## src/rtl/riscv_dbg_pkg.sv

```systemverilog
// Shared types for the run-control / debug-access unit: host opcodes,
// controller states and the default data width.
package riscv_dbg_pkg;

   localparam int DBG_XLEN = 32;

   typedef enum logic [2:0] {
      OP_NOP    = 3'd0,
      OP_HALT   = 3'd1,
      OP_RESUME = 3'd2,
      OP_STEP   = 3'd3,
      OP_RDREG  = 3'd4,
      OP_RDINS  = 3'd5,
      OP_SETBP  = 3'd6,
      OP_CLRBP  = 3'd7
   } dbg_op_e;

   typedef enum logic [2:0] {
      ST_RUN    = 3'd0,
      ST_HALTED = 3'd1,
      ST_STEP   = 3'd2,
      ST_RDREG  = 3'd3,
      ST_RESP   = 3'd4
   } dbg_state_e;

endpackage

```

## src/rtl/riscv_debug_unit_if.sv

```systemverilog
// Host-side command/response handshake of the debug unit. The host drives
// the master modport, the debug unit sits on the slave modport.
interface riscv_debug_unit_if import riscv_dbg_pkg::*; #(
   parameter int XLEN = DBG_XLEN,
   parameter int RA_W = 5
);

   logic            cmd_valid;
   logic            cmd_ready;
   dbg_op_e         cmd_op;
   logic [RA_W-1:0] cmd_idx;
   logic [XLEN-1:0] cmd_arg;
   logic            rsp_valid;
   logic            rsp_ready;
   logic [XLEN-1:0] rsp_data;
   logic            rsp_err;

   modport master (
      output cmd_valid, cmd_op, cmd_idx, cmd_arg, rsp_ready,
      input  cmd_ready, rsp_valid, rsp_data, rsp_err
   );

   modport slave (
      input  cmd_valid, cmd_op, cmd_idx, cmd_arg, rsp_ready,
      output cmd_ready, rsp_valid, rsp_data, rsp_err
   );

endinterface

```

## src/rtl/riscv_dbg_bp_match.sv

```systemverilog
// PC breakpoint slots: address/enable registers loaded by set/clear strobes
// and a combinational per-slot match vector against the decode PC.
module riscv_dbg_bp_match #(
   parameter int NUM_BP = 2,
   parameter int XLEN   = 32,
   parameter int IDX_W  = 5
) (
   input  logic              clk,
   input  logic              rst_n,
   input  logic              set_stb,
   input  logic              clr_stb,
   input  logic [IDX_W-1:0]  idx,
   input  logic [XLEN-1:0]   addr,
   input  logic [XLEN-1:0]   core_pc,
   input  logic              step_mask,
   output logic [NUM_BP-1:0] match
);

   // Word-aligned compare: the two byte-offset bits never take part.
   localparam logic [XLEN-1:0] CMP_MASK = ~XLEN'(3);

   logic [XLEN-1:0]   bp_addr_q [NUM_BP];
   logic [XLEN-1:0]   bp_addr_d [NUM_BP];
   logic [NUM_BP-1:0] bp_en_q;
   logic [NUM_BP-1:0] bp_en_d;

   always_comb begin
      bp_addr_d = bp_addr_q;
      bp_en_d   = bp_en_q;
      for (int i = 0; i < NUM_BP; i++) begin
         if (idx == IDX_W'(i)) begin
            if (set_stb) begin
               bp_addr_d[i] = addr;
               bp_en_d[i]   = 1'b1;
            end else if (clr_stb) begin
               bp_en_d[i]   = 1'b0;
            end
         end
      end
   end

   always_ff @(posedge clk or negedge rst_n) begin
      if (!rst_n) begin
         for (int i = 0; i < NUM_BP; i++) bp_addr_q[i] <= '0;
         bp_en_q <= '0;
      end else begin
         bp_addr_q <= bp_addr_d;
         bp_en_q   <= bp_en_d;
      end
   end

   always_comb begin
      match = '0;
      for (int i = 0; i < NUM_BP; i++) begin
         match[i] = bp_en_q[i] & ~step_mask &
                    (((bp_addr_q[i] ^ core_pc) & CMP_MASK) == '0);
      end
   end

endmodule

```

## src/rtl/riscv_debug_unit.sv

```systemverilog
// Run-control and debug-access unit between the core wrapper and a debug
// host: halt/resume/step, register and instruction read, PC breakpoints.
//
// state  | meaning
// RUN    | core free-running, breakpoints armed
// HALTED | core held, waiting for a host command
// STEP   | hold dropped for one cycle to advance one instruction
// RDREG  | regfile rs1 address overridden, read data captured at cycle end
// RESP   | response pending; ret_halt_q selects HALTED or RUN afterwards
module riscv_debug_unit import riscv_dbg_pkg::*; #(
   parameter int NUM_BP = 2,
   parameter int XLEN   = DBG_XLEN,
   parameter int RA_W   = 5
) (
   input  logic              clk,
   input  logic              Rst,
   riscv_debug_unit_if.slave dbg_if,
   input  logic [XLEN-1:0]   core_pc,
   input  logic [XLEN-1:0]   core_ins,
   output logic              core_hold,
   output logic              reg_sel,
   output logic [RA_W-1:0]   reg_addr,
   input  logic [XLEN-1:0]   reg_data,
   output logic              halted,
   output logic [NUM_BP-1:0] bp_hit
);

   dbg_state_e        state_q, state_d;
   logic              ret_halt_q, ret_halt_d;
   logic              cmd_ready_q, cmd_ready_d;
   logic              rsp_valid_q, rsp_valid_d;
   logic [XLEN-1:0]   rsp_data_q, rsp_data_d;
   logic              rsp_err_q, rsp_err_d;
   logic              core_hold_q, core_hold_d;
   logic              halted_q, halted_d;
   logic              reg_sel_q, reg_sel_d;
   logic [RA_W-1:0]   reg_addr_q, reg_addr_d;
   logic [NUM_BP-1:0] bp_hit_q, bp_hit_d;

   logic              accept, idx_ok, in_halt, bp_set, bp_clr, step_mask, bp_any, hold_st;
   logic [NUM_BP-1:0] bp_match, run_match;

   assign step_mask = (state_q == ST_STEP);
   assign accept    = dbg_if.cmd_valid & cmd_ready_q;
   assign idx_ok    = int'(dbg_if.cmd_idx) < NUM_BP;
   assign in_halt   = (state_q == ST_HALTED);
   // Breakpoints only halt a free-running core, never one that is in RESP.
   assign run_match = (state_q == ST_RUN) ? bp_match : '0;
   assign bp_any    = |run_match;

   riscv_dbg_bp_match #(
      .NUM_BP (NUM_BP),
      .XLEN   (XLEN),
      .IDX_W  (RA_W)
   ) u_bp (
      .clk       (clk),
      .rst_n     (Rst),
      .set_stb   (bp_set),
      .clr_stb   (bp_clr),
      .idx       (dbg_if.cmd_idx),
      .addr      (dbg_if.cmd_arg),
      .core_pc   (core_pc),
      .step_mask (step_mask),
      .match     (bp_match)
   );

   always_comb begin
      state_d     = state_q;
      ret_halt_d  = ret_halt_q;
      rsp_valid_d = rsp_valid_q;
      rsp_data_d  = rsp_data_q;
      rsp_err_d   = rsp_err_q;
      reg_addr_d  = reg_addr_q;
      bp_hit_d    = bp_hit_q;
      bp_set      = 1'b0;
      bp_clr      = 1'b0;

      unique case (state_q)
         ST_RUN, ST_HALTED: begin
            if (accept) begin
               state_d     = ST_RESP;
               rsp_valid_d = 1'b1;
               rsp_err_d   = 1'b0;
               rsp_data_d  = '0;
               ret_halt_d  = in_halt | bp_any;
               if (bp_any) bp_hit_d = run_match;
               unique case (dbg_if.cmd_op)
                  OP_HALT: begin
                     ret_halt_d = 1'b1;
                     rsp_data_d = core_pc;
                  end
                  OP_RESUME: begin
                     if (in_halt) begin
                        ret_halt_d = 1'b0;
                        bp_hit_d   = '0;
                     end
                  end
                  OP_STEP: begin
                     if (in_halt) begin
                        state_d     = ST_STEP;
                        rsp_valid_d = 1'b0;
                     end else begin
                        rsp_err_d = 1'b1;
                     end
                  end
                  OP_RDREG: begin
                     if (in_halt) begin
                        state_d     = ST_RDREG;
                        rsp_valid_d = 1'b0;
                        reg_addr_d  = dbg_if.cmd_idx;
                     end else begin
                        rsp_err_d = 1'b1;
                     end
                  end
                  OP_RDINS: rsp_data_d = core_ins;
                  OP_SETBP: begin
                     bp_set    = idx_ok;
                     rsp_err_d = ~idx_ok;
                  end
                  OP_CLRBP: begin
                     bp_clr    = idx_ok;
                     rsp_err_d = ~idx_ok;
                  end
                  default: ;
               endcase
            end else if (bp_any) begin
               state_d  = ST_HALTED;
               bp_hit_d = run_match;
            end
         end
         ST_STEP, ST_RDREG: begin
            state_d     = ST_RESP;
            ret_halt_d  = 1'b1;
            rsp_valid_d = 1'b1;
            rsp_err_d   = 1'b0;
            rsp_data_d  = (state_q == ST_STEP) ? core_pc : reg_data;
         end
         ST_RESP: begin
            if (dbg_if.rsp_ready) begin
               rsp_valid_d = 1'b0;
               state_d     = ret_halt_q ? ST_HALTED : ST_RUN;
            end
         end
         default: state_d = ST_RUN;
      endcase

      hold_st     = (state_d == ST_HALTED) || (state_d == ST_RDREG) ||
                    ((state_d == ST_RESP) && ret_halt_d);
      core_hold_d = hold_st;
      halted_d    = hold_st || (state_d == ST_STEP);
      cmd_ready_d = (state_d == ST_RUN) || (state_d == ST_HALTED);
      reg_sel_d   = (state_d == ST_RDREG);
   end

   always_ff @(posedge clk or negedge Rst) begin
      if (!Rst) begin
         state_q     <= ST_RUN;
         ret_halt_q  <= 1'b0;
         cmd_ready_q <= 1'b1;
         rsp_valid_q <= 1'b0;
         rsp_data_q  <= '0;
         rsp_err_q   <= 1'b0;
         core_hold_q <= 1'b0;
         halted_q    <= 1'b0;
         reg_sel_q   <= 1'b0;
         reg_addr_q  <= '0;
         bp_hit_q    <= '0;
      end else begin
         state_q     <= state_d;
         ret_halt_q  <= ret_halt_d;
         cmd_ready_q <= cmd_ready_d;
         rsp_valid_q <= rsp_valid_d;
         rsp_data_q  <= rsp_data_d;
         rsp_err_q   <= rsp_err_d;
         core_hold_q <= core_hold_d;
         halted_q    <= halted_d;
         reg_sel_q   <= reg_sel_d;
         reg_addr_q  <= reg_addr_d;
         bp_hit_q    <= bp_hit_d;
      end
   end

   assign dbg_if.cmd_ready = cmd_ready_q;
   assign dbg_if.rsp_valid = rsp_valid_q;
   assign dbg_if.rsp_data  = rsp_data_q;
   assign dbg_if.rsp_err   = rsp_err_q;
   assign core_hold        = core_hold_q;
   assign halted           = halted_q;
   assign reg_sel          = reg_sel_q;
   assign reg_addr         = reg_addr_q;
   assign bp_hit           = bp_hit_q;

endmodule

```

## src/flat_wrapper.sv

```systemverilog
// flat-port wrapper written by rule: the top's interface ports become plain ports
module riscv_debug_unit_flat import riscv_dbg_pkg::*;
#(
   parameter int NUM_BP = 2,
   parameter int XLEN   = DBG_XLEN,
   parameter int RA_W   = 5
)
  (clk, Rst, core_pc, core_ins, core_hold, reg_sel, reg_addr, reg_data, halted, bp_hit, dbg_if_cmd_valid, dbg_if_cmd_op, dbg_if_cmd_idx, dbg_if_cmd_arg, dbg_if_rsp_ready, dbg_if_cmd_ready, dbg_if_rsp_valid, dbg_if_rsp_data, dbg_if_rsp_err);
  riscv_debug_unit_if #(.XLEN(XLEN), .RA_W(RA_W)) dbg_if_i ();
  input  logic clk;
  input  logic Rst;
  input  logic [XLEN-1:0] core_pc;
  input  logic [XLEN-1:0] core_ins;
  output logic core_hold;
  output logic reg_sel;
  output logic [RA_W-1:0] reg_addr;
  input  logic [XLEN-1:0] reg_data;
  output logic halted;
  output logic [NUM_BP-1:0] bp_hit;
  input wire logic [$bits(dbg_if_i.cmd_valid)-1:0] dbg_if_cmd_valid;
  input wire logic [$bits(dbg_if_i.cmd_op)-1:0] dbg_if_cmd_op;
  input wire logic [$bits(dbg_if_i.cmd_idx)-1:0] dbg_if_cmd_idx;
  input wire logic [$bits(dbg_if_i.cmd_arg)-1:0] dbg_if_cmd_arg;
  input wire logic [$bits(dbg_if_i.rsp_ready)-1:0] dbg_if_rsp_ready;
  output wire logic [$bits(dbg_if_i.cmd_ready)-1:0] dbg_if_cmd_ready;
  output wire logic [$bits(dbg_if_i.rsp_valid)-1:0] dbg_if_rsp_valid;
  output wire logic [$bits(dbg_if_i.rsp_data)-1:0] dbg_if_rsp_data;
  output wire logic [$bits(dbg_if_i.rsp_err)-1:0] dbg_if_rsp_err;
  assign dbg_if_i.cmd_valid = dbg_if_cmd_valid;
  assign dbg_if_i.cmd_op = dbg_if_cmd_op;
  assign dbg_if_i.cmd_idx = dbg_if_cmd_idx;
  assign dbg_if_i.cmd_arg = dbg_if_cmd_arg;
  assign dbg_if_i.rsp_ready = dbg_if_rsp_ready;
  assign dbg_if_cmd_ready = dbg_if_i.cmd_ready;
  assign dbg_if_rsp_valid = dbg_if_i.rsp_valid;
  assign dbg_if_rsp_data = dbg_if_i.rsp_data;
  assign dbg_if_rsp_err = dbg_if_i.rsp_err;
  riscv_debug_unit #(.NUM_BP(NUM_BP), .XLEN(XLEN), .RA_W(RA_W)) u_core (.clk(clk), .Rst(Rst), .dbg_if(dbg_if_i), .core_pc(core_pc), .core_ins(core_ins), .core_hold(core_hold), .reg_sel(reg_sel), .reg_addr(reg_addr), .reg_data(reg_data), .halted(halted), .bp_hit(bp_hit));
endmodule
```

## config.mk

```make
export PLATFORM = asap7
export DESIGN_NAME = riscv_debug_unit_flat
export DESIGN_NICKNAME = d
export VERILOG_FILES = /design/src/rtl/riscv_dbg_pkg.sv /design/src/rtl/riscv_debug_unit_if.sv /design/src/rtl/riscv_dbg_bp_match.sv /design/src/rtl/riscv_debug_unit.sv /design/src/flat_wrapper.sv
export SDC_FILE = /design/constraint.sdc
export NUM_CORES = 1
export LEC_CHECK = 0
export BUFFER_PORTS_ARGS = -buffer_cell BUFx2_ASAP7_75t_R
export CORE_UTILIZATION = 28
export CORNER = TC
export CTS_CLUSTER_DIAMETER = 8
export DETAILED_ROUTE_END_ITERATION = 8
export PLACE_DENSITY = 0.48
export SYNTH_ARGS = -nofsm -noshare
export SYNTH_HDL_FRONTEND = slang
export SYNTH_SLANG_ARGS = --single-unit
```

## constraint.sdc

```tcl
# times in ps, capacitances in fF
create_clock -name clk -period 300 [get_ports clk]
set_clock_uncertainty 5 [all_clocks]
set_input_delay 60 -clock clk [delete_from_list [all_inputs] [get_ports clk]]
set_output_delay 60 -clock clk [all_outputs]
set_load 1 [all_outputs]
```

==> impl_results.md, run 1 <==
* Status: finished with violations
* Failing checks: negative setup slack
* Fmax at 3210 MHz
* Top_reg_cell synth: DFFASRHQNx1
* Critical path class: reg2reg
* Yosys warnings at 1
* Port bufs at 182
* Rel. slew slack at 0.609
* Area contributors post-synth: DFFASRHQNx1 (44%), XOR2x2 (7.4%), OA21x2 (7.1%)
* Peak supply drop at 2.20 mV
* DRC viols at 0
* Initial Util at 0.283
* Startpoint class of the critical path: flop
* Clk sinks at 111
* Final Non-Filler Cells at 1190
* Most common cell in the netlist: DFFASRHQNx1
* CTS buffer count at 9
* Core area at 338 um2
* CP endpoint: u_core.u_bp.bp_addr_q[35]
* Synthesized flop and latch total at 111
* Fin. max-slew vios at 0
* Critical Path RT at 348 ps
* First-pass GRT wire length at 4260 um
* Maxcap violations at 0
* RePlAce Congestion at 0.556
* Reg-to-reg critical path startpoint: u_core.state_q[2]
* Vias in the first global route at 7101
* Leakage at 116 nW
* Final setup margin at -11.3 ps
* Critical Path Fanout Max at 7
* Vias per std cell at 6.70
* Core Rows at 68
* Synth Cell Area at 95.7 um2
* WP data arrival at 359 ps
* Worst Tran Pin Value at 125 ps
* Cell taking the most area after synthesis: DFFASRHQNx1
* Post-Syn Area per Cell at 0.149 um2
* Critical path origin: u_core.state_q[2]
* Nets at 1189
* Later-pin clock latency in the skew report at 71 ps
* Post-synthesis sequential area ratio at 0.440
* Register clock-pin slew on the reported worst setup and hold paths at 32 ps
* Post-synth top cells: DFFASRHQNx1 (111), AO21x1 (74), NAND2x1 (74)
* DRT Wirelength at 3050 um
* Post-synth ARST share at 1.00
* CP endpoint kind: flop
* # setup viols final at 61
* Period utilization at 1.04
* R2R Setup Slk at -11 ps
* P per Cell Area at 10400 mW/mm2
* Routed vias at 7978
* Final hold vios at 0
* Crit path top cell by count: NAND2x2
* Chip width at 20.5 um
* Cell count after synthesis at 644
* WL/cell at 2.56 um
* Hold WS at 5.83 ps
* CP cell instances: NAND2x2 -> OR3x1 -> OR4x1 -> OR3x2 -> BUFx6f -> NAND2x2 -> OA21x2
* Dpl cells at 1127
* Routed Antenna Nets at 0
* Root buf cell: BUFx4
* TritonRoute pass-1 iters at 4
* Slowest stage delay, CP at 73 ps
* Min Tclk post-route at 311 ps
* Io pins at 185
* Post-layout total power at 1.35 mW
* Grt ovf at 0
* Distinct cells, synth at 32
* Area growth syn-to-layout at 35.8%
* DRT iter0 DRCs at 223
* GRT Total Usage at 0.0853
* Share of cells above drive strength 1 at 0.523
* FF-to-FF End: u_core.u_bp.bp_addr_q[35]
* CTS tree: done
* Worst Reg-to-Reg Cells at 7
* # diodes at 0
* Largest net degree at the start of global routing at 36
* Htree depth at 3
* Hold Crit Class: in2reg
* Die height at 20.5 um
* Crit path max-delay cell type: DFFASRHQNx1
* CTS Buffer Depth at 2
* RSZ-0062 raised after global routing: true
* Top-area cell type share of the netlist area at 0.440
* Final HPWL DP at 2210 um
* Die ar. at 420 um2
-- what timing repair did --
| action | in CTS | in global routing |
|---|---|---|
| pin swaps | 11 | 5 |
| hold endpoints to repair | 29 | 44 |
| resized for setup | 19 | 20 |
| setup buffers | 5 | 6 |
| gates cloned | 5 | 5 |
| hold buffers | 4 | 24 |
| endpoints found under the setup margin | 62 | 96 |
-- report_power, final --
part | internal, mW | leakage [nW] | switching (mW)
clock network | 0.0947 | 2.18 | 0.155
logic | 0.315 | 93.4 | 0.280
registers | 0.476 | 20.1 | 0.0335
total | 0.885 | 116 | 0.468
-- final cells by class --
class | instances | area, um2
clock buffers | 13 | 1.47
fillers | 1789 | 208
inverters | 56 | 2.45
multi-input cells | 434 | 47.4
clock inverters | 3 | 0.292
well taps | 136 | 3.97
repair buffers | 326 | 27.4
flip-flops and latches | 111 | 42.1
tie cells | 111 | 4.86
-- worst max-delay path, delay by kind of cell (launching register included) --
family	cells	cell delay [ps]
simple gates	5	153
flops	1	73
buf+inv	1	36
compound gates	1	23
-- logic make-up after synthesis --
family	count (synthesis)	share of synthesized area
AOI/OAI and AO/OA	228	0.260
xor gates and xnor gates	44	0.0737
buffers and inverters	98	0.0727
DFF	111	0.440
other	1	0.000457
and+or+nand+nor	162	0.153
-- per-layer routing --
metal / global-route usage / routed length [um] / share of wire / vias to the layer above
M7: 0 / 0 / 0 / -
M6: 0 / 0 / 0 / 0
M5: 0.0331 / 165 / 0.054 / 0
M4: 0.0227 / 236 / 0.077 / 138
M3: 0.165 / 1440 / 0.47 / 441
M2: 0.198 / 1210 / 0.40 / 4456
M1: - / - / - / 2943
-- placed cells by master, fill, tap and decap left out, types with 3 or more instances in the layout --
cell         instances
AND2x2              39
AND3x1               8
AND4x1              17
AO21x1              74
AO221x1             33
AOI22x1              4
BUFx10               3
BUFx12f              6
BUFx2              211
BUFx3               92
BUFx4               12
BUFx4f               4
BUFx6f              11
DFFASRHQNx1        111
INVx1               56
NAND2x1             65
NAND2x2             10
NOR2x1               6
OA211x2             36
OA21x2              67
OA22x2               4
OAI21x1              3
OR3x1                7
TIEHIx1            111
XOR2x2              44
-- registers in the layout, summed over array words and instances (netlist names) --
signal                   cells
u_core.u_bp.bp_addr_q       60
u_core.bp_hit                2
u_core.dbg_if.rsp_data      32
u_core.state_q               3
u_core.core_hold             1
u_core.reg_addr              5
u_core.u_bp.bp_en_q          2
u_core.ret_halt_q            1
u_core.dbg_if.rsp_err        1
u_core.reg_sel               1
u_core.dbg_if.rsp_valid      1
u_core.halted                1
u_core.dbg_if.cmd_ready      1
-- metrics by stage --
stage / util / area, um2 / TNS (ps) / setup slack (ps)
2_1_floorplan: - / 101 / -1413 / -23.8
3_3_place_gp: 0.362 / 122 / -1021 / -25.0
3_5_place_dp: 0.362 / 122 / -994 / -28.0
4_1_cts: 0.374 / 126 / -298 / -8.37
5_1_grt: 0.384 / 130 / -871 / -19.0
6_report: 0.384 / 130 / -454 / -11.3
-- worst min-delay path by stage --
stage / cells after the start / to / start / slack, ps
global placement: 1 / u_core.dbg_if.rsp_valid / u_core.dbg_if.rsp_valid / 55
detailed placement: 1 / u_core.dbg_if.rsp_valid / u_core.dbg_if.rsp_valid / 55
CTS: 2 / u_core.reg_addr[3] / dbg_if_cmd_idx[3] / 0.06
floorplan: 0 / u_core.dbg_if.cmd_ready / Rst / 28
global route: 2 / u_core.u_bp.bp_addr_q[15] / dbg_if_cmd_arg[15] / 0.3
finish: 2 / u_core.u_bp.bp_addr_q[62] / dbg_if_cmd_arg[30] / 6
Note: power is estimated with default switching activity, not from simulation.
==> run 2: changes to the inputs <==
--- a/config.mk
+++ b/config.mk
@@ -6,11 +6,13 @@
 export NUM_CORES = 1
 export LEC_CHECK = 0
 export BUFFER_PORTS_ARGS = -buffer_cell BUFx2_ASAP7_75t_R
-export CORE_UTILIZATION = 28
+export CELL_PAD_IN_SITES_DETAIL_PLACEMENT = 0
+export CELL_PAD_IN_SITES_GLOBAL_PLACEMENT = 2
+export CORE_UTILIZATION = 33
 export CORNER = TC
 export CTS_CLUSTER_DIAMETER = 8
 export DETAILED_ROUTE_END_ITERATION = 8
-export PLACE_DENSITY = 0.48
+export PLACE_DENSITY = 0.76
 export SYNTH_ARGS = -nofsm -noshare
 export SYNTH_HDL_FRONTEND = slang
 export SYNTH_SLANG_ARGS = --single-unit
==> impl_results.md, run 2 (synthesized netlist as in run 1, its figures left out) <==
* First-pass GRT wire length at 4040 um (-5.1%)
* Combinational Power Share at 0.430 (-0.010)
* Vias in the first global route at 7012 (-1.3%)
* Core area at 284 um2 (-16%)
* RSZ-0062 raised after global routing: true
* DRT iter0 DRCs at 179 (-20%)
* Vias per std cell at 6.69 (-0.23%)
* FF+latch area at 42.1 um2 (unchanged)
* P per Cell Area at 10600 mW/mm2 (+1.9%)
* Failing checks: negative setup slack
* Status: finished with violations
* Io pins at 185 (unchanged)
* # setup viols final at 60 (-1.6%)
* CTS Buffer Depth at 2 (unchanged)
* Share of cells above drive strength 1 at 0.512 (-0.0112)
* Later-pin clock latency in the skew report at 70 ps (about the same)
* Switching share of power at 0.336 (-0.0101)
* Max reg flops at 60 (unchanged)
* Final setup margin at -12.0 ps (-0.707 ps)
* Reg power frac at 0.376 (about the same)
* Fillers at 1528 (-15%)
* CP endpoint: u_core.u_bp.bp_addr_q[25]
* Critical Path Fanout Max at 20 (+13)
* Worst Reg-to-Reg Cells at 7 (unchanged)
* Core Rows at 62 (-8.8%)
* Post-layout total power at 1.36 mW (+0.49%)
* Startpoint class of the critical path: flop
* Final HPWL DP at 2090 um (-5.6%)
* Register clock-pin slew on the reported worst setup and hold paths at 34 ps (about the same)
* Commonest non-fill, non-tap cells in the layout: BUFx2 (197), DFFASRHQNx1 (111), TIEHIx1 (111), BUFx3 (96), AO21x1 (74)
* WP data arrival at 361 ps (+2 ps)
* Htree depth at 3 (unchanged)
* Finished Core Util at 0.452 (+0.0671)
* Chip width at 19.0 um (-7.1%)
* Port bufs at 182 (unchanged)
* Die height at 19.0 um (-7.1%)
* Worst Tran Pin Value at 121 ps (-4.62 ps)
* Root buf cell: BUFx4
* Multi-input gate area at 47.1 um2 (-0.62%)
* Fin. max-slew vios at 0 (unchanged)
* Area growth syn-to-layout at 33.9%
* Nets at 1175 (-1.2%)
* Fmax at 3200 MHz (-0.23%)
* Critical path class: reg2reg
* Routed vias at 7786 (-2.4%)
* Final hold vios at 0 (unchanged)
* RePlAce Congestion at 0.561 (+0.88%)
* DRT Wirelength at 2750 um (-9.8%)
* Grt ovf at 0 (unchanged)
* CTS buffer count at 9 (unchanged)
* CP endpoint kind: flop
* Pint at 0.903 mW (+2.0%)
* CTS tree: done
* Clock network fraction of total power at 0.194 (+0.010)
* Largest net degree at the start of global routing at 36 (unchanged)
* Maxcap violations at 0 (unchanged)
* Critical Path RT at 349 ps (about the same)
* Initial Util at 0.337 (+0.0541)
* Die ar. at 362 um2 (-14%)
* Routed Antenna Nets at 0 (unchanged)
* Sw Pwr at 0.456 mW (-2.4%)
* Biggest register: u_core.u_bp.bp_addr_q
* Hold Crit Class: in2reg
* DRC viols at 0 (unchanged)
* Period utilization at 1.04 (+0.00236)
* GRT Total Usage at 0.0909 (+0.00557)
* Clk sinks at 111 (unchanged)
* Peak supply drop at 3.23 mV (+47%)
* TritonRoute pass-1 iters at 4 (unchanged)
* Reg-to-reg critical path startpoint: u_core.state_q[1]
* Most common cell after layout, fill and taps aside: BUFx2
* Min Tclk post-route at 312 ps (+0.707 ps)
* R2R Setup Slk at -12 ps (about the same)
* # diodes at 0 (unchanged)
* Fin Setup TNS at -485 ps (-30.8 ps)
* Critical path origin: u_core.state_q[1]
* Rel. slew slack at 0.623 (+0.0144)
* Leakage at 113 nW (-2.6%)
* FF-to-FF End: u_core.u_bp.bp_addr_q[25]
* WL/cell at 2.36 um (-7.8%)
-- run 2: changes by cell type in the layout (fill, tap and decap cells not counted), moves of 2 or more --
cell	change
NAND2x2	-5
BUFx2	-14
BUFx12f	-2
BUFx4f	-4
BUFx3	+4
BUFx6f	+2
NAND2x1	+5
INVx4	-2
-- run 2: metrics by stage --
step	instances	setup WS (ps)	instance area (um2)	hold slack, ps
after floorplan	754	-23.8	101	28.3
after global placement	1121	-24.3	123	52.7
after detailed placement	1121	-27.0	123	54.9
after CTS	1149	-9.37	127	0.251
after global routing	1164	-17.0	128	0.00317
final	1164	-12.0	128	3.85
-- run 2: metal layers --
layer  up-vias  track usage  wire length, um
M7           -            0                0
M4         131       0.0242              239
M2        4253        0.216             1090
M5           0       0.0348              155
M1        2915            -                -
M6           0            0                0
M3         487        0.172             1270
-- run 2: worst max-delay path, stage by stage, from the launching register on --
cell,delay (ps)
DFFASRHQNx1,73
NAND2x2,13
OR3x1,32
OR4x1,42
OR3x2,53
BUFx12f,29
NAND2x1,17
OA21x2,23
-- run 2: cell type report --
cell class | instances | area share
Multi-Input combinational cell | 434 | 0.368
Sequential cell | 111 | 0.328
Timing Repair Buffer | 312 | 0.203
Tie cell | 111 | 0.0379
Tap cell | 124 | 0.0282
Inverter | 56 | 0.0191
Clock buffer | 14 | 0.0139
Clock inverter | 2 | 0.00171
-- run 2: power groups by stage --
stage | combinational, mW | sequential [mW] | clock, mW
5_1_grt | 0.617 | 0.515 | 0.279
6_report | 0.585 | 0.512 | 0.263
4_1_cts | 0.582 | 0.512 | 0.269
3_3_place_gp | 0.571 | 0.524 | 0
2_1_floorplan | 0.373 | 0.518 | 0
3_5_place_dp | 0.572 | 0.524 | 0
-- run 2: worst min path at each step --
stage / from / to / slack, ps / depth (start not counted)
floorplan: Rst / u_core.dbg_if.cmd_ready / 28 / 0
global placement: u_core.dbg_if.rsp_valid / u_core.dbg_if.rsp_valid / 53 / 1
detailed placement: u_core.dbg_if.rsp_valid / u_core.dbg_if.rsp_valid / 55 / 1
CTS: dbg_if_cmd_idx[2] / u_core.reg_addr[2] / 0.3 / 2
global route: dbg_if_cmd_arg[21] / u_core.u_bp.bp_addr_q[21] / 0.003 / 2
finish: dbg_if_cmd_arg[21] / u_core.u_bp.bp_addr_q[21] / 4 / 2
-- run 2: what timing repair did --
item                                    CTS  global route
pin swaps                                 8             3
setup buffers                             6             3
hold endpoints to repair                 28            17
hold buffers                              4            11
gates resized for setup                  21             6
cloned                                    2             1
endpoints found under the setup margin   62            96
==> run 3: changes to the inputs <==
--- a/config.mk
+++ b/config.mk
@@ -12,7 +12,7 @@
 export CORNER = TC
 export CTS_CLUSTER_DIAMETER = 8
 export DETAILED_ROUTE_END_ITERATION = 8
-export PLACE_DENSITY = 0.76
+export PLACE_DENSITY_LB_ADDON = 0.12
 export SYNTH_ARGS = -nofsm -noshare
 export SYNTH_HDL_FRONTEND = slang
 export SYNTH_SLANG_ARGS = --single-unit
==> impl_results.md, run 3 (synthesized netlist as in run 1, its figures left out) <==
* Status: finished with violations
* Failing checks: negative setup slack
* Finished Cell Area at 132 um2 (+2.7%)
* DP Area at 123 um2 (unchanged)
* TritonRoute pass-1 iters at 4 (unchanged)
* CTS buffer count at 9 (unchanged)
* Crit path max-delay cell type: DFFASRHQNx1
* Die height at 19.0 um (unchanged)
* Clk sinks at 111 (unchanged)
* Final setup margin at -16.3 ps (-4.27 ps)
* Area growth syn-to-layout at 37.5%
* Core area at 284 um2 (unchanged)
* Max reg flops at 60 (unchanged)
* Io pins at 185 (unchanged)
* P per Cell Area at 10200 mW/mm2 (-3.6%)
* RSZ-0062 raised after global routing: true
* Maxcap violations at 0 (unchanged)
* WHS Endpoint: u_core.u_bp.bp_addr_q[20]
* WL/cell at 2.44 um (+3.4%)
* Later-pin clock latency in the skew report at 71 ps (about the same)
* Hold Crit Class: in2reg
* DRC viols at 0 (unchanged)
* Initial Util at 0.337 (unchanged)
* Critical Path Fanout Max at 6 (-70%)
* Port bufs at 182 (unchanged)
* Share of cells above drive strength 1 at 0.543 (+0.0318)
* RePlAce Congestion at 0.568 (+1.3%)
* CP endpoint kind: flop
* Routed vias at 8021 (+3.0%)
* Final HPWL DP at 2200 um (+5.0%)
* Hold path cells at 2 (unchanged)
* Core Rows at 62 (unchanged)
* Fillers at 1539 (+0.72%)
* Finished Core Util at 0.464 (+0.0121)
* M2 wire length at 1110 um (+1.7%)
* Vias per std cell at 6.84 (+2.2%)
* Min Tclk post-route at 316 ps (+4.27 ps)
* Critical path class: reg2reg
* Peak supply drop at 2.34 mV (-28%)
* GRT Total Usage at 0.0938 (+0.00287)
* # setup viols final at 61 (+1.7%)
* Most common cell after layout, fill and taps aside: BUFx2
* Dpl cells at 1119 (-0.18%)
* Largest net degree at the start of global routing at 38 (+5.6%)
* Root buf cell: BUFx4
* CTS Buffer Depth at 2 (unchanged)
* M3 Wirelength at 1400 um (+11%)
* Leakage at 121 nW (+7.4%)
* R2R Setup Slk at -16 ps (-4 ps)
* Critical Path RT at 348 ps (about the same)
* Die ar. at 362 um2 (unchanged)
* Chip width at 19.0 um (unchanged)
* Routed Antenna Nets at 0 (unchanged)
* CTS tree: done
* First-pass GRT wire length at 4190 um (+3.7%)
* Period utilization at 1.05 (+0.0142)
* Htree depth at 3 (unchanged)
* Worst Reg-to-Reg Cells at 8 (+1)
* Biggest register: u_core.u_bp.bp_addr_q
* Grt ovf at 0 (unchanged)
* Hold Path Origin: dbg_if_cmd_arg[20]
* DRT iter0 DRCs at 172 (-3.9%)
* Final Non-Filler Cells at 1173 (+0.77%)
* Fmax at 3160 MHz (-1.4%)
* FF-to-FF End: u_core.u_bp.bp_addr_q[42]
* Vias in the first global route at 7425 (+5.9%)
* Hold WS at 3.23 ps (-0.618 ps)
* Commonest non-fill, non-tap cells in the layout: BUFx2 (202), DFFASRHQNx1 (111), TIEHIx1 (111), BUFx3 (88), AO21x1 (74)
* Fin. max-slew vios at 0 (unchanged)
* CP cell instances: NAND2x2 -> OR3x1 -> OR4x1 -> OR3x2 -> BUFx6f -> BUFx12f -> NAND2x1 -> OA21x2
* Final hold vios at 0 (unchanged)
* DRT Wirelength at 2870 um (+4.2%)
* Crit path max-delay family: simple AND/OR/NAND/NOR gates
* # diodes at 0 (unchanged)
* CP bufs+invs at 2 (+1)
* M4 Wirelength at 202 um (-15%)
* Slowest stage delay, CP at 74 ps (about the same)
* Worst Tran Pin Value at 149 ps (+28.9 ps)
* Rel. slew slack at 0.533 (-0.0902)
* Startpoint class of the critical path: flop
* Register clock-pin slew on the reported worst setup and hold paths at 34 ps (about the same)
* Reg-to-reg critical path startpoint: u_core.state_q[1]
* WP data arrival at 365 ps (+3 ps)
* Nets at 1184 (+0.77%)
[run 3: changes by cell type in the layout (fill, tap and decap cells not counted)]
cell | before | now
INVx8 | 0 | 1
NAND2x2 | 5 | 34
INVx4 | 0 | 1
BUFx8 | 1 | 2
AND2x2 | 39 | 40
AND2x4 | 2 | 1
NAND2x1 | 70 | 41
BUFx10 | 4 | 1
BUFx2 | 197 | 202
BUFx6f | 13 | 20
BUFx12f | 4 | 9
BUFx3 | 96 | 88
[run 3: per-stage QoR]
step / power [mW] / TNS [ps] / setup WS (ps)
after CTS: 1.34 / -510 / -11.4
after floorplan: 0.891 / -1413 / -23.8
final: 1.35 / -666 / -16.3
after global routing: 1.39 / -1018 / -21.9
after detailed placement: 1.09 / -1083 / -29.9
after global placement: 1.09 / -1046 / -24.7
[run 3: area by class of cell]
type                       instances  area (um2)  area share
inverter                          56        2.45      0.0186
sequential                       111        42.1       0.320
clock inverter                     4       0.452     0.00343
clock buffer                      12        1.34      0.0102
tie                              111        4.86      0.0369
tap                              124        3.62      0.0275
timing repair buffer             321        28.0       0.213
multi-input combinational        434        48.8       0.371
[run 3: worst register-to-register path, stage delays in order (launching register included)]
cell,delay [ps]
DFFASRHQNx1,74
NAND2x2,14
OR3x1,35
OR4x1,42
OR3x2,46
BUFx6f,28
BUFx12f,22
NAND2x1,14
OA21x2,22
[run 3: how the worst max path moves through the flow]
stage | endpoint | start | cells past startpoint
2_1_floorplan | u_core.u_bp.bp_addr_q[22] | u_core.state_q[1] | 8
3_3_place_gp | u_core.halted | core_pc[24] | 7
3_5_place_dp | u_core.halted | core_pc[24] | 7
4_1_cts | u_core.u_bp.bp_addr_q[19] | u_core.state_q[1] | 8
5_1_grt | u_core.u_bp.bp_addr_q[59] | u_core.state_q[1] | 8
6_report | u_core.u_bp.bp_addr_q[42] | u_core.state_q[1] | 8
[run 3: per-layer routing]
metal	up-vias	global-route usage	share of wire
M5	0	0.0344	0.054
M3	501	0.193	0.49
M4	132	0.0171	0.070
M2	4455	0.213	0.39
M6	0	0	0
M7	-	0	0
M1	2933	-	-
[run 3: repair_timing]
item / 4_1_cts / 5_1_grt
pin swaps: 8 / 5
setup buffers: 7 / 5
hold buffers: 1 / 18
gates resized for setup: 37 / 32
hold endpoints to repair: 10 / 28
gates cloned: 6 / 3
endpoints found under the setup margin: 79 / 70
[run 3: power breakdown]
| group | switching (mW) | internal (mW) |
|---|---|---|
| combinational | 0.276 | 0.313 |
| sequential | 0.0341 | 0.475 |
| clock | 0.157 | 0.0895 |
| total | 0.467 | 0.878 |
